**config.mk**
```make
export PLATFORM = ihp-sg13g2
export DESIGN_NAME = chunk_distributor_flat
export DESIGN_NICKNAME = d
export VERILOG_FILES = /design/src/rtl/acc_par_pkg.sv /design/src/rtl/chunk_distributor_if.sv /design/src/rtl/chunk_distributor.sv /design/src/flat_wrapper.sv
export SDC_FILE = /design/constraint.sdc
export NUM_CORES = 1
export LEC_CHECK = 0
export ABC_AREA = 1
export BUFFER_PORTS_ARGS = -buffer_cell sg13g2_buf_2
export CAP_MARGIN = 5
export CORE_ASPECT_RATIO = 0.75
export CORE_MARGIN = 20
export CORE_UTILIZATION = 30
export DETAILED_ROUTE_END_ITERATION = 7
export MAX_ROUTING_LAYER = Metal4
export PLACE_DENSITY = 0.51
export SLEW_MARGIN = 20
export SYNTH_ARGS = -nofsm -noshare
export SYNTH_HDL_FRONTEND = slang
export SYNTH_SLANG_ARGS = --single-unit
```
**constraint.sdc**
```tcl
create_clock -name clk_i -period 1.35 [get_ports clk_i]
set_input_delay 0.405 -clock clk_i [delete_from_list [all_inputs] [get_ports clk_i]]
set_output_delay 0.405 -clock clk_i [all_outputs]
set_load 0.03 [all_outputs]
```
**src/rtl/acc_par_pkg.sv**
```systemverilog
// Shared types for the accelerator-parallelism socket: chunk FSM states and
// the per-accelerator chunk descriptor.
package acc_par_pkg;

  localparam int unsigned NBITS    = 8;
  localparam int unsigned N_ACC    = 4;
  localparam int unsigned IDX_BITS = $clog2(N_ACC);

  typedef enum logic [0:0] {
    IDLE = 1'b0,
    EMIT = 1'b1
  } chunk_state_t;

  typedef struct packed {
    logic [IDX_BITS-1:0] index;
    logic [NBITS-1:0]    offset;
    logic [NBITS-1:0]    length;
    logic                last;
  } chunk_desc_t;

endpackage

```
**src/rtl/chunk_distributor_if.sv**
```systemverilog
// Job input and descriptor output handshakes of the chunk distributor.
// master = job producer / descriptor consumer, slave = the distributor.
interface chunk_distributor_if #(
  parameter int unsigned NBITS    = 8,
  parameter int unsigned N_ACC    = 4,
  parameter int unsigned IDX_BITS = $clog2(N_ACC)
);

  logic                in_valid_i;
  logic [NBITS-1:0]    in_quotient_i;
  logic [NBITS-1:0]    in_remainder_i;
  logic [NBITS-1:0]    in_base_i;
  logic                in_ready_o;
  logic                out_valid_o;
  logic [IDX_BITS-1:0] out_index_o;
  logic [NBITS-1:0]    out_offset_o;
  logic [NBITS-1:0]    out_length_o;
  logic                out_last_o;
  logic                out_ready_i;

  modport master (
    output in_valid_i, in_quotient_i, in_remainder_i, in_base_i, out_ready_i,
    input  in_ready_o, out_valid_o, out_index_o, out_offset_o, out_length_o, out_last_o
  );

  modport slave (
    input  in_valid_i, in_quotient_i, in_remainder_i, in_base_i, out_ready_i,
    output in_ready_o, out_valid_o, out_index_o, out_offset_o, out_length_o, out_last_o
  );

  modport mon (
    input in_valid_i, in_ready_o, in_remainder_i
  );

endinterface

```
**src/rtl/chunk_distributor.sv**
```systemverilog
// Splits one (quotient, remainder, base) job into N_ACC contiguous chunk
// descriptors, one per handshake; the first `remainder` chunks get one extra element.
module chunk_distributor
  import acc_par_pkg::*;
#(
  parameter int unsigned NBITS    = 8,
  parameter int unsigned N_ACC    = 4,
  parameter int unsigned IDX_BITS = $clog2(N_ACC)
) (
  input logic clk_i,
  input logic rst_i,
  chunk_distributor_if.slave bus
);

  localparam logic [IDX_BITS-1:0] LAST_IDX = IDX_BITS'(N_ACC - 1);

  function automatic logic [NBITS-1:0] chunk_len(input logic [NBITS-1:0]    q,
                                                 input logic [NBITS-1:0]    r,
                                                 input logic [IDX_BITS-1:0] idx);
    if (NBITS'(idx) < r) begin
      return q + NBITS'(1);
    end else begin
      return q;
    end
  endfunction

  chunk_state_t        state_q;
  logic [NBITS-1:0]    q_q;
  logic [NBITS-1:0]    r_q;
  logic                in_ready_q;
  logic                out_valid_q;
  logic [IDX_BITS-1:0] out_index_q;
  logic [NBITS-1:0]    out_offset_q;
  logic [NBITS-1:0]    out_length_q;
  logic                out_last_q;

  logic [IDX_BITS-1:0] idx_d;
  logic [NBITS-1:0]    offset_d;
  logic [NBITS-1:0]    length_d;

  // Next descriptor in the sequence; offset wraps modulo 2^NBITS.
  always_comb begin
    idx_d    = out_index_q + IDX_BITS'(1);
    offset_d = out_offset_q + out_length_q;
    length_d = chunk_len(q_q, r_q, idx_d);
  end

  // Job FSM; every output is a register so ready never follows out_ready_i.
  always_ff @(posedge clk_i) begin
    if (rst_i) begin
      state_q      <= IDLE;
      q_q          <= '0;
      r_q          <= '0;
      in_ready_q   <= 1'b1;
      out_valid_q  <= 1'b0;
      out_index_q  <= '0;
      out_offset_q <= '0;
      out_length_q <= '0;
      out_last_q   <= 1'b0;
    end else begin
      case (state_q)
        IDLE: begin
          if (bus.in_valid_i && in_ready_q) begin
            state_q      <= EMIT;
            q_q          <= bus.in_quotient_i;
            r_q          <= bus.in_remainder_i;
            in_ready_q   <= 1'b0;
            out_valid_q  <= 1'b1;
            out_index_q  <= '0;
            out_offset_q <= bus.in_base_i;
            out_length_q <= chunk_len(bus.in_quotient_i, bus.in_remainder_i, '0);
            out_last_q   <= 1'b0;
          end else begin
            in_ready_q <= 1'b1;
          end
        end
        EMIT: begin
          if (bus.out_ready_i) begin
            if (out_index_q == LAST_IDX) begin
              state_q     <= IDLE;
              in_ready_q  <= 1'b1;
              out_valid_q <= 1'b0;
              out_last_q  <= 1'b0;
            end else begin
              out_index_q  <= idx_d;
              out_offset_q <= offset_d;
              out_length_q <= length_d;
              out_last_q   <= (idx_d == LAST_IDX);
            end
          end else begin
            out_valid_q <= 1'b1;
          end
        end
        default: begin
          state_q     <= IDLE;
          in_ready_q  <= 1'b1;
          out_valid_q <= 1'b0;
          out_last_q  <= 1'b0;
        end
      endcase
    end
  end

  assign bus.in_ready_o   = in_ready_q;
  assign bus.out_valid_o  = out_valid_q;
  assign bus.out_index_o  = out_index_q;
  assign bus.out_offset_o = out_offset_q;
  assign bus.out_length_o = out_length_q;
  assign bus.out_last_o   = out_last_q;

endmodule

```
**src/flat_wrapper.sv**
```systemverilog
// flat-port wrapper written by rule: the top's interface ports become plain ports
module chunk_distributor_flat import acc_par_pkg::*;
#(
  parameter int unsigned NBITS    = 8,
  parameter int unsigned N_ACC    = 4,
  parameter int unsigned IDX_BITS = $clog2(N_ACC)
)
  (clk_i, rst_i, bus_in_valid_i, bus_in_quotient_i, bus_in_remainder_i, bus_in_base_i, bus_out_ready_i, bus_in_ready_o, bus_out_valid_o, bus_out_index_o, bus_out_offset_o, bus_out_length_o, bus_out_last_o);
  chunk_distributor_if #(.NBITS(NBITS), .N_ACC(N_ACC), .IDX_BITS(IDX_BITS)) bus_i ();
  input logic clk_i;
  input logic rst_i;
  input wire logic [$bits(bus_i.in_valid_i)-1:0] bus_in_valid_i;
  input wire logic [$bits(bus_i.in_quotient_i)-1:0] bus_in_quotient_i;
  input wire logic [$bits(bus_i.in_remainder_i)-1:0] bus_in_remainder_i;
  input wire logic [$bits(bus_i.in_base_i)-1:0] bus_in_base_i;
  input wire logic [$bits(bus_i.out_ready_i)-1:0] bus_out_ready_i;
  output wire logic [$bits(bus_i.in_ready_o)-1:0] bus_in_ready_o;
  output wire logic [$bits(bus_i.out_valid_o)-1:0] bus_out_valid_o;
  output wire logic [$bits(bus_i.out_index_o)-1:0] bus_out_index_o;
  output wire logic [$bits(bus_i.out_offset_o)-1:0] bus_out_offset_o;
  output wire logic [$bits(bus_i.out_length_o)-1:0] bus_out_length_o;
  output wire logic [$bits(bus_i.out_last_o)-1:0] bus_out_last_o;
  assign bus_i.in_valid_i = bus_in_valid_i;
  assign bus_i.in_quotient_i = bus_in_quotient_i;
  assign bus_i.in_remainder_i = bus_in_remainder_i;
  assign bus_i.in_base_i = bus_in_base_i;
  assign bus_i.out_ready_i = bus_out_ready_i;
  assign bus_in_ready_o = bus_i.in_ready_o;
  assign bus_out_valid_o = bus_i.out_valid_o;
  assign bus_out_index_o = bus_i.out_index_o;
  assign bus_out_offset_o = bus_i.out_offset_o;
  assign bus_out_length_o = bus_i.out_length_o;
  assign bus_out_last_o = bus_i.out_last_o;
  chunk_distributor #(.NBITS(NBITS), .N_ACC(N_ACC), .IDX_BITS(IDX_BITS)) u_core (.clk_i(clk_i), .rst_i(rst_i), .bus(bus_i));
endmodule
```
==> flow_summary.json, run 1 <==
{
  "synthCells": 289,
  "synth_cell_types": 29,
  "cts_root_buf": "buf_4",
  "numClockSinks": 38,
  "startpoint_type": "input port",
  "final_area_mm2": 0.00518,
  "die_h_um": 141,
  "combinationalPowerShare": 0.193,
  "hpwl_mm": 6.86,
  "fp.coreArea_mm2": 0.0127,
  "wl_metal4_um": 114,
  "fin_crit_sh": 0.939,
  "endpoint": "u_core.bus.out_length_o[7]$_SDFFE_PP0P_",
  "clkLatencyLatePin_ps": 230,
  "cts_tree": "built",
  "die_area_mm2": 0.0245,
  "syn_to_final_growth_pct": 27.7,
  "synth_comb_area_leader": "compound AO/OA/AOI/OAI gates",
  "drv_cap": 0,
  "synth_compound_area_frac": 0.217,
  "whs_path_depth": 2,
  "fin_crit_ps": 1270,
  "reg2reg_slack_ps": 80,
  "grt_pass1_wl_mm": 13.6,
  "ys_ff_latch": 38,
  "drive_above_1_share": 0.204,
  "seqPwrFrac": 0.622,
  "hold_path.class": "reg2reg",
  "fin_nets": 454,
  "vdd_ir_drop_max_mv": 5.20,
  "synth_xor_area_frac": 0.0322,
  "final_common_cell": "buf_2",
  "cts.clk_slew.worst_paths_ps": 40,
  "cts_hold_buf": 0,
  "drv_fanout": 0,
  "intPower_mw": 2.13,
  "fmax_mhz": 789,
  "seq_area_frac_synth": 0.459,
  "hold_viol": 0,
  "antenna_found_initial": 0,
  "vias_per_cell": 5.04,
  "end_kind": "register",
  "dr_wl_metal3_mm": 4.32,
  "syn_avg_cell_area_um2": 14.0,
  "clockBufferDepth": 2,
  "synth_area_mm2": 0.00406,
  "reg2reg_to": "u_core.bus.out_length_o[7]$_SDFFE_PP0P_",
  "rsz0062_at_grt": "true",
  "critical_path.max_fanout": 3,
  "ys_warn_count": 1,
  "grt_usage": 0.0691,
  "post_drt_wl_per_cell_um": 20.0,
  "clock_skew_ps": 5.34,
  "worstPathArrival_ps": 1370,
  "grt-ovfl-total": 0,
  "drc": 0,
  "fin_util": 0.410,
  "crit_type": "in2reg",
  "required_ps": 1460,
  "firstDrtPassIters": 4,
  "metal2_length_mm": 4.10,
  "antenna_cells": 0,
  "grt_pass1_vias": 2286,
  "drt_wl_total_mm": 8.53,
  "placementRows": 25,
  "slew_headroom": 0.929,
  "start_util": 0.321,
  "die_x_um": 174,
  "power.total_mw": 2.80,
  "nWellTaps": 0,
  "ios": 49,
  "crit_start": "bus_in_remainder_i[3]",
  "p_per_area_mw_per_mm2": 541,
  "r2r-start": "u_core.bus.out_index_o[0]$_SDFFE_PP0P_",
  "portBuffers": 48,
  "tightest_slew_ps": 178,
  "setup_tns_ps": 0,
  "drt-initial-drc-count": 96,
  "switchingPower_mw": 0.670,
  "ant_nets": 0,
  "p_clk_frac": 0.186,
  "htreeDepth": 3,
  "status": "finished clean",
  "place_area_mm2": 0.00498,
  "slew_viol_final": 0,
  "synthMuxAreaShare": 0,
  "yosys.area_share.simple": 0.210,
  "numCtsBuffers": 9,
  "rr_worst_depth": 11,
  "grt_max_degree": 9,
  "slowest_stage": "or2_1",
  "final_cell_mix": "buf_2, a21oi_1, buf_1",
  "switching_share": 0.239,
  "critPathMaxStageDelay_ps": 120,
  "leakagePower_nw": 483,
  "dr_total_vias": 2149,
  "cp_cell_sequence": "buf_2 > inv_1 > nand4_1 > nor2_2 > nor3_2 > nand2_2 > nor2b_2 > nand2_2 > nor2b_2 > nand2_1 > or2_1 > a21oi_1 > nand2_1 > a21oi_2",
  "routabilityCongestion": 0.636,
  "setup_viol": 0
}
[power by group through the flow]
| stage | logic (mW) | clock network (mW) | registers [mW] |
|---|---|---|---|
| after floorplan | 0.296 | 0 | 1.81 |
| after global placement | 0.533 | 0 | 1.76 |
| after detailed placement | 0.535 | 0 | 1.76 |
| after CTS | 0.538 | 0.544 | 1.74 |
| after global routing | 0.606 | 0.587 | 1.75 |
| final | 0.540 | 0.521 | 1.74 |
[worst max-delay path: cells and delay by family]
kind	cells	cell delay [ps]
simple gates	10	760
compound gates	2	140
buf+inv	2	90
[what timing repair did]
item / CTS / global route
endpoints found under the hold margin: 0 / 0
endpoints found under the setup margin: 0 / 6
setup buffers: 0 / 5
gates resized for setup: 0 / 11
[worst min path at each step]
stage / from / end / slack, ps
4_1_cts: u_core.bus.out_valid_o$_SDFFE_PP0P_ / u_core.bus.out_valid_o$_SDFFE_PP0P_ / 310
5_1_grt: rst_i / u_core.bus.out_valid_o$_SDFFE_PP0P_ / 320
3_5_place_dp: u_core.bus.out_valid_o$_SDFFE_PP0P_ / u_core.bus.out_valid_o$_SDFFE_PP0P_ / 290
2_1_floorplan: u_core.q_q[7]$_SDFFE_PP0P_ / u_core.q_q[7]$_SDFFE_PP0P_ / 280
6_report: u_core.bus.out_valid_o$_SDFFE_PP0P_ / u_core.bus.out_valid_o$_SDFFE_PP0P_ / 300
3_3_place_gp: u_core.bus.out_valid_o$_SDFFE_PP0P_ / u_core.bus.out_valid_o$_SDFFE_PP0P_ / 300
[layer usage]
layer / part of all wire / GRT usage
Metal5: 0 / -
Metal4: 0.013 / 0
Metal3: 0.51 / 0.0917
Metal2: 0.48 / 0.108
[cells by family after synthesis]
group | count (synthesis)
other | 1
and+or+nand+nor | 101
AOI/OAI and AO/OA | 95
xor gates and xnor gates | 9
buffers and inverters | 45
DFF | 38
[flip-flops by register name, summed over array words and instances (netlist names)]
register	count
u_core.r_q	8
u_core.bus.out_length_o	8
u_core.q_q	8
u_core.bus.out_offset_o	8
u_core.bus.in_ready_o	1
u_core.bus.out_last_o	1
u_core.bus.out_valid_o	1
u_core.state_q	1
u_core.bus.out_index_o	2
[Yosys cell counts]
cell | number | area (um2)
a21o_1 | 2 | 25.4
a21oi_1 | 48 | 435
a21oi_2 | 1 | 14.5
a221oi_1 | 1 | 14.5
a22oi_1 | 1 | 10.8
and2_1 | 1 | 9.07
buf_1 | 8 | 58.1
buf_4 | 1 | 14.5
buf_8 | 3 | 70.8
dfrbpq_1 | 38 | 1860
inv_1 | 32 | 174
inv_2 | 1 | 7.26
nand2_1 | 43 | 312
nand2_2 | 4 | 43.5
nand2b_1 | 2 | 18.1
nand3_1 | 10 | 90.7
nand4_1 | 4 | 43.5
nor2_1 | 19 | 138
nor2_2 | 2 | 21.8
nor2b_1 | 1 | 9.07
nor2b_2 | 2 | 25.4
nor3_1 | 7 | 63.5
nor3_2 | 3 | 49.0
nor4_1 | 1 | 10.9
o21ai_1 | 42 | 381
or2_1 | 2 | 18.1
tiehi | 1 | 7.26
xnor2_1 | 4 | 58.1
xor2_1 | 5 | 72.6
[layout make-up]
cell class / instances / area (um2)
clock buffer: 9 / 131
timing repair buffer: 101 / 831
sequential: 38 / 1870
fill: 828 / 7470
clock inverter: 2 / 10.9
multi-input combinational: 205 / 1880
inverter: 33 / 183
tie: 38 / 276
[metrics by stage]
stage	hold slack [ps]	instances	worst slack, ps
2_1_floorplan	280	326	-39.8
3_3_place_gp	296	410	-130
3_5_place_dp	295	410	-170
4_1_cts	307	421	33.1
5_1_grt	315	426	-66.9
6_report	304	426	83.0
Note: power is estimated with default switching activity, not from simulation.
==> run 2, diff against run 1 <==
Settings changed: CORE_UTILIZATION 30 to 48, PLACE_DENSITY 0.51 to 0.76.
==> run 2 against run 1 <==
Net effect: cell area barely moved; power fell by 0.43%; hold slack improved by 4.1 ps; via count rose by 4.4%; flip-flop and latch count did not move; sequential share of layout area barely moved; clock power fell by 4%; register-to-register slack got worse by 20 ps; highest routed layer unchanged.
==> flow_summary.json, run 2 (synthesis gave the netlist of run 1 again) <==
{
  "grt_pass1_vias": 2333,
  "rsz0062_at_grt": "true",
  "fmax_mhz": 775,
  "switchingPower_mw": 0.659,
  "reg2reg_slack_ps": 60,
  "cts_root_buf": "buf_4",
  "seqPwrFrac": 0.626,
  "required_ps": 1450,
  "post_drt_wl_per_cell_um": 19.5,
  "numClockSinks": 38,
  "p_clk_frac": 0.179,
  "syn_to_final_growth_pct": 27.8,
  "placementRows": 20,
  "status": "finished clean",
  "fp.coreArea_mm2": 0.00798,
  "fin_crit_ps": 1290,
  "grt-ovfl-total": 0,
  "drive_above_1_share": 0.195,
  "ant_nets": 0,
  "final_common_cell": "buf_1",
  "worstPathArrival_ps": 1390,
  "die_area_mm2": 0.0175,
  "drv_fanout": 0,
  "startpoint_type": "register",
  "routabilityCongestion": 0.631,
  "portBuffers": 48,
  "rr_worst_depth": 15,
  "grt_usage": 0.0931,
  "hold_ws_ps": 309,
  "numCtsBuffers": 9,
  "setup_viol": 0,
  "critical_path.max_fanout": 3,
  "nWellTaps": 0,
  "htreeDepth": 3,
  "drc": 0,
  "setup_tns_ps": 0,
  "whs_path_depth": 2,
  "fin_util": 0.650,
  "combinationalPowerShare": 0.195,
  "final_cell_mix": "buf_1, buf_2, a21oi_1",
  "intPower_mw": 2.13,
  "slew_viol_final": 0,
  "multi_input_area_mm2": 0.00189,
  "drt_wl_total_mm": 8.30,
  "cts_hold_buf": 0,
  "switching_share": 0.236,
  "fin_nets": 454,
  "antenna_found_initial": 0,
  "start_util": 0.508,
  "drv_cap": 0,
  "antenna_cells": 0,
  "p_per_area_mw_per_mm2": 538,
  "fin_crit_sh": 0.956,
  "vias_per_cell": 5.27,
  "die_x_um": 146,
  "hold_path.class": "in2reg",
  "dr_total_vias": 2243,
  "end_kind": "register",
  "wl_metal4_um": 113,
  "die_h_um": 120,
  "hold_end": "u_core.bus.out_valid_o$_SDFFE_PP0P_",
  "cts.clk_slew.worst_paths_ps": 40,
  "hpwl_mm": 6.66,
  "r2r-start": "u_core.bus.out_offset_o[0]$_SDFFE_PP0P_",
  "ff_latch_area_mm2": 0.00187,
  "clockBufferDepth": 2,
  "cts_tree": "built",
  "reg2reg_to": "u_core.bus.out_offset_o[7]$_SDFFE_PP0P_",
  "ios": 49,
  "hold_viol": 0,
  "vdd_ir_drop_max_mv": 9.61,
  "grt_pass1_wl_mm": 13.3,
  "grt_max_degree": 9,
  "tightest_slew_ps": 234,
  "slew_headroom": 0.907,
  "leakagePower_nw": 196,
  "hold_start": "rst_i",
  "fillers": 440,
  "firstDrtPassIters": 4,
  "crit_type": "reg2reg",
  "dr_wl_metal3_mm": 3.88,
  "metal2_length_mm": 4.31,
  "crit_start": "u_core.bus.out_offset_o[0]$_SDFFE_PP0P_",
  "clock_skew_ps": 4.48,
  "drt-initial-drc-count": 88,
  "clkLatencyLatePin_ps": 220
}
run 2: cell types whose count changed in the layout (fill, tap and decap cells not counted), moves of 2 or more:
cell,change
buf_1,+4
buf_2,-5
nand2_1,-2
nand2_2,+2
run 2: through the flow:
stage	setup WS [ps]	instances	power, mW	instance area [um2]
global placement	-107	408	2.27	4960
global route	-68.0	426	2.91	5190
floorplan	-39.8	326	2.10	4330
CTS	1.59	419	2.79	5100
detailed placement	-122	408	2.29	4960
finish	59.2	426	2.79	5190
run 2: routing by layer:
metal   share of wire  track usage  up-vias
Metal4          0.014      0.00135        0
Metal1              -            -     1231
Metal2           0.52        0.158      986
Metal5              0            -        -
Metal3           0.47        0.112       26
run 2: critical path, cell delays in order, from the launching register on:
cell	delay, ps
dfrbpq_2	200
nand2_2	50
o21ai_1	150
nand2_1	100
nand2_2	50
nand2_2	50
nand2_2	50
nand2_2	50
nand2_2	50
nand2_2	60
nand3_1	60
nand2_1	60
nand2_1	40
nand3_1	80
nand2_1	50
a21oi_1	60
run 2: area by class of cell:
| cell class | instances | area share |
|---|---|---|
| multi-input cells | 205 | 0.364 |
| inverters | 33 | 0.0350 |
| clock buffers | 9 | 0.0252 |
| clock inverters | 2 | 0.00210 |
| repair buffers | 101 | 0.160 |
| tie cells | 38 | 0.0532 |
| flip-flops and latches | 38 | 0.361 |
run 2: timing repair:
item                                    4_1_cts  5_1_grt
resized for setup                             0       11
pin swaps                                     1        6
endpoints found under the setup margin        1        3
setup buffers                                 0        7
cloned                                        0        0
run 2: power groups by stage:
stage,Combinational [mW],Sequential (mW),Clock (mW)
5_1_grt,0.602,1.76,0.556
4_1_cts,0.532,1.74,0.514
6_report,0.544,1.75,0.501
3_5_place_dp,0.529,1.76,0
3_3_place_gp,0.516,1.75,0
2_1_floorplan,0.296,1.81,0
run 2: how the worst max path moves through the flow:
stage | to | cells past startpoint
floorplan | u_core.bus.out_length_o[7]$_SDFFE_PP0P_ | 13
global placement | u_core.bus.out_length_o[7]$_SDFFE_PP0P_ | 14
detailed placement | u_core.bus.out_length_o[7]$_SDFFE_PP0P_ | 14
CTS | u_core.bus.out_offset_o[7]$_SDFFE_PP0P_ | 14
global route | u_core.bus.out_offset_o[7]$_SDFFE_PP0P_ | 15
finish | u_core.bus.out_offset_o[7]$_SDFFE_PP0P_ | 15
==> run 3, diff against run 2 <==
Settings changed: MAX_ROUTING_LAYER Metal4 to unset.
==> run 3 against run 2 <==
Net effect: utilization is the same; first-iteration DRC count up 22%; register-to-register slack is essentially flat; via count up 0.40%; die area did not move; sequential power about the same; non-clock buffer count did not move; clock-buffer cell count unchanged; critical path type unchanged; critical endpoint unchanged; largest power group unchanged.
==> flow_summary.json, run 3 (synthesis gave the netlist of run 1 again) <==
{
  "critical_path.max_fanout": 3,
  "clkLatencyLatePin_ps": 230,
  "reg2reg_slack_ps": 50,
  "tightest_slew_ps": 214,
  "power.total_mw": 2.79,
  "fmax_mhz": 770,
  "fin_nets": 454,
  "fin_util": 0.650,
  "drt-initial-drc-count": 107,
  "portBuffers": 48,
  "top_layer": "Metal4",
  "r2r-start": "u_core.bus.out_offset_o[0]$_SDFFE_PP0P_",
  "cp_cell_sequence": "nand2_2 > o21ai_1 > nand2_1 > nand2_2 > nand2_2 > nand2_2 > nand2_2 > nand2_2 > nand2_2 > nand3_1 > nand2_1 > nand2_1 > nand3_1 > nand2_1 > a21oi_1",
  "crit_type": "reg2reg",
  "cts_root_buf": "buf_4",
  "switchingPower_mw": 0.660,
  "fin_crit_ps": 1300,
  "die_h_um": 120,
  "seqPwrFrac": 0.625,
  "fillers": 440,
  "drc": 0,
  "cts_tree": "built",
  "grt_pass1_vias": 2315,
  "antenna_cells": 0,
  "vias_per_cell": 5.29,
  "nWellTaps": 0,
  "reg2reg_to": "u_core.bus.out_offset_o[7]$_SDFFE_PP0P_",
  "vdd_ir_drop_max_mv": 9.62,
  "leakagePower_nw": 196,
  "p_per_area_mw_per_mm2": 539,
  "fin_crit_sh": 0.962,
  "switching_share": 0.236,
  "p_clk_frac": 0.180,
  "grt_max_degree": 9,
  "whs_path_depth": 2,
  "drt_wl_total_mm": 8.30,
  "status": "finished clean",
  "slew_headroom": 0.914,
  "grt-ovfl-total": 0,
  "combinationalPowerShare": 0.195,
  "end_kind": "register",
  "clockBufferDepth": 2,
  "placementRows": 20,
  "hold_ws_ps": 304,
  "dr_wl_metal3_mm": 3.85,
  "critical_path.most_common_cell": "nand2_2",
  "die_area_mm2": 0.0175,
  "final_common_cell": "buf_1",
  "intPower_mw": 2.13,
  "ant_nets": 0,
  "cts.clk_slew.worst_paths_ps": 40,
  "start_util": 0.508,
  "critPathMaxStageDelay_ps": 200,
  "htreeDepth": 3,
  "wl_metal4_um": 187,
  "syn_to_final_growth_pct": 27.8,
  "dr_total_vias": 2252,
  "final_cell_mix": "buf_1, buf_2, a21oi_1",
  "hold_end": "u_core.bus.out_valid_o$_SDFFE_PP0P_",
  "antenna_found_initial": 0,
  "setup_tns_ps": 0,
  "routabilityCongestion": 0.508,
  "post_drt_wl_per_cell_um": 19.5,
  "hold_viol": 0,
  "numCtsBuffers": 9,
  "metal2_length_mm": 4.26,
  "crit_start": "u_core.bus.out_offset_o[0]$_SDFFE_PP0P_",
  "startpoint_type": "register",
  "required_ps": 1450,
  "setup_viol": 0,
  "numClockSinks": 38,
  "grt_usage": 0.0667,
  "hold_path.class": "in2reg",
  "rr_worst_depth": 15,
  "drive_above_1_share": 0.195,
  "rsz0062_at_grt": "true",
  "clock_skew_ps": 4.43,
  "grt_pass1_wl_mm": 13.3,
  "drv_cap": 0,
  "cts_hold_buf": 0,
  "fp.coreArea_mm2": 0.00798,
  "drv_fanout": 0,
  "hold_start": "rst_i",
  "slowest_stage": "dfrbpq_2",
  "ios": 49,
  "slew_viol_final": 0,
  "hpwl_mm": 6.66,
  "die_x_um": 146,
  "firstDrtPassIters": 4,
  "worstPathArrival_ps": 1400
}
-- run 3: cell counts in the layout (fill, tap and decap cells not counted) --
No cell type changed its count.
-- run 3: through the flow --
stage          cell area, um2  cells  worst slack [ps]
2_1_floorplan            4330    326             -39.8
3_3_place_gp             4960    408              -107
3_5_place_dp             4960    408              -122
4_1_cts                  5100    419              1.59
5_1_grt                  5190    426             -72.1
6_report                 5190    426              51.1
-- run 3: worst max path at each step --
stage / slack, ps / depth (start not counted) / endpoint
2_1_floorplan: -40 / 13 / u_core.bus.out_length_o[7]$_SDFFE_PP0P_
3_3_place_gp: -110 / 14 / u_core.bus.out_length_o[7]$_SDFFE_PP0P_
3_5_place_dp: -120 / 14 / u_core.bus.out_length_o[7]$_SDFFE_PP0P_
4_1_cts: 2 / 14 / u_core.bus.out_offset_o[7]$_SDFFE_PP0P_
5_1_grt: -70 / 15 / u_core.bus.out_offset_o[7]$_SDFFE_PP0P_
6_report: 50 / 15 / u_core.bus.out_offset_o[7]$_SDFFE_PP0P_
-- run 3: cell type report --
class                   instances  area, um2  area share
clock inverters                 2       10.9     0.00210
repair buffers                101        829       0.160
inverters                      33        181      0.0350
flip-flops and latches         38       1870       0.361
multi-input cells             205       1890       0.364
clock buffers                   9        131      0.0252
tie cells                      38        276      0.0532
-- run 3: worst max-delay path, delay by kind of cell, from the launching register on --
family           cells  cell delay, ps
flip-flops           1             200
AO/OA/AOI/OAI        2             220
AND/OR/NAND/NOR     13             750
-- run 3: repair_timing --
item	4_1_cts	5_1_grt
setup endpoints to repair	1	3
pin swaps	1	6
resized for setup	0	11
setup buffers	0	7
-- run 3: power groups by stage --
stage	Clock, mW	Combinational, mW	Sequential [mW]
final	0.502	0.545	1.75
after global routing	0.557	0.602	1.76
after CTS	0.514	0.532	1.74
after detailed placement	0	0.529	1.76
after global placement	0	0.516	1.75
after floorplan	0	0.296	1.81
-- run 3: layer usage --
layer,global-route usage,up-vias
Metal2,0.162,981
Metal1,-,1229
Metal5,0,-
Metal3,0.111,42
Metal4,0.00135,0
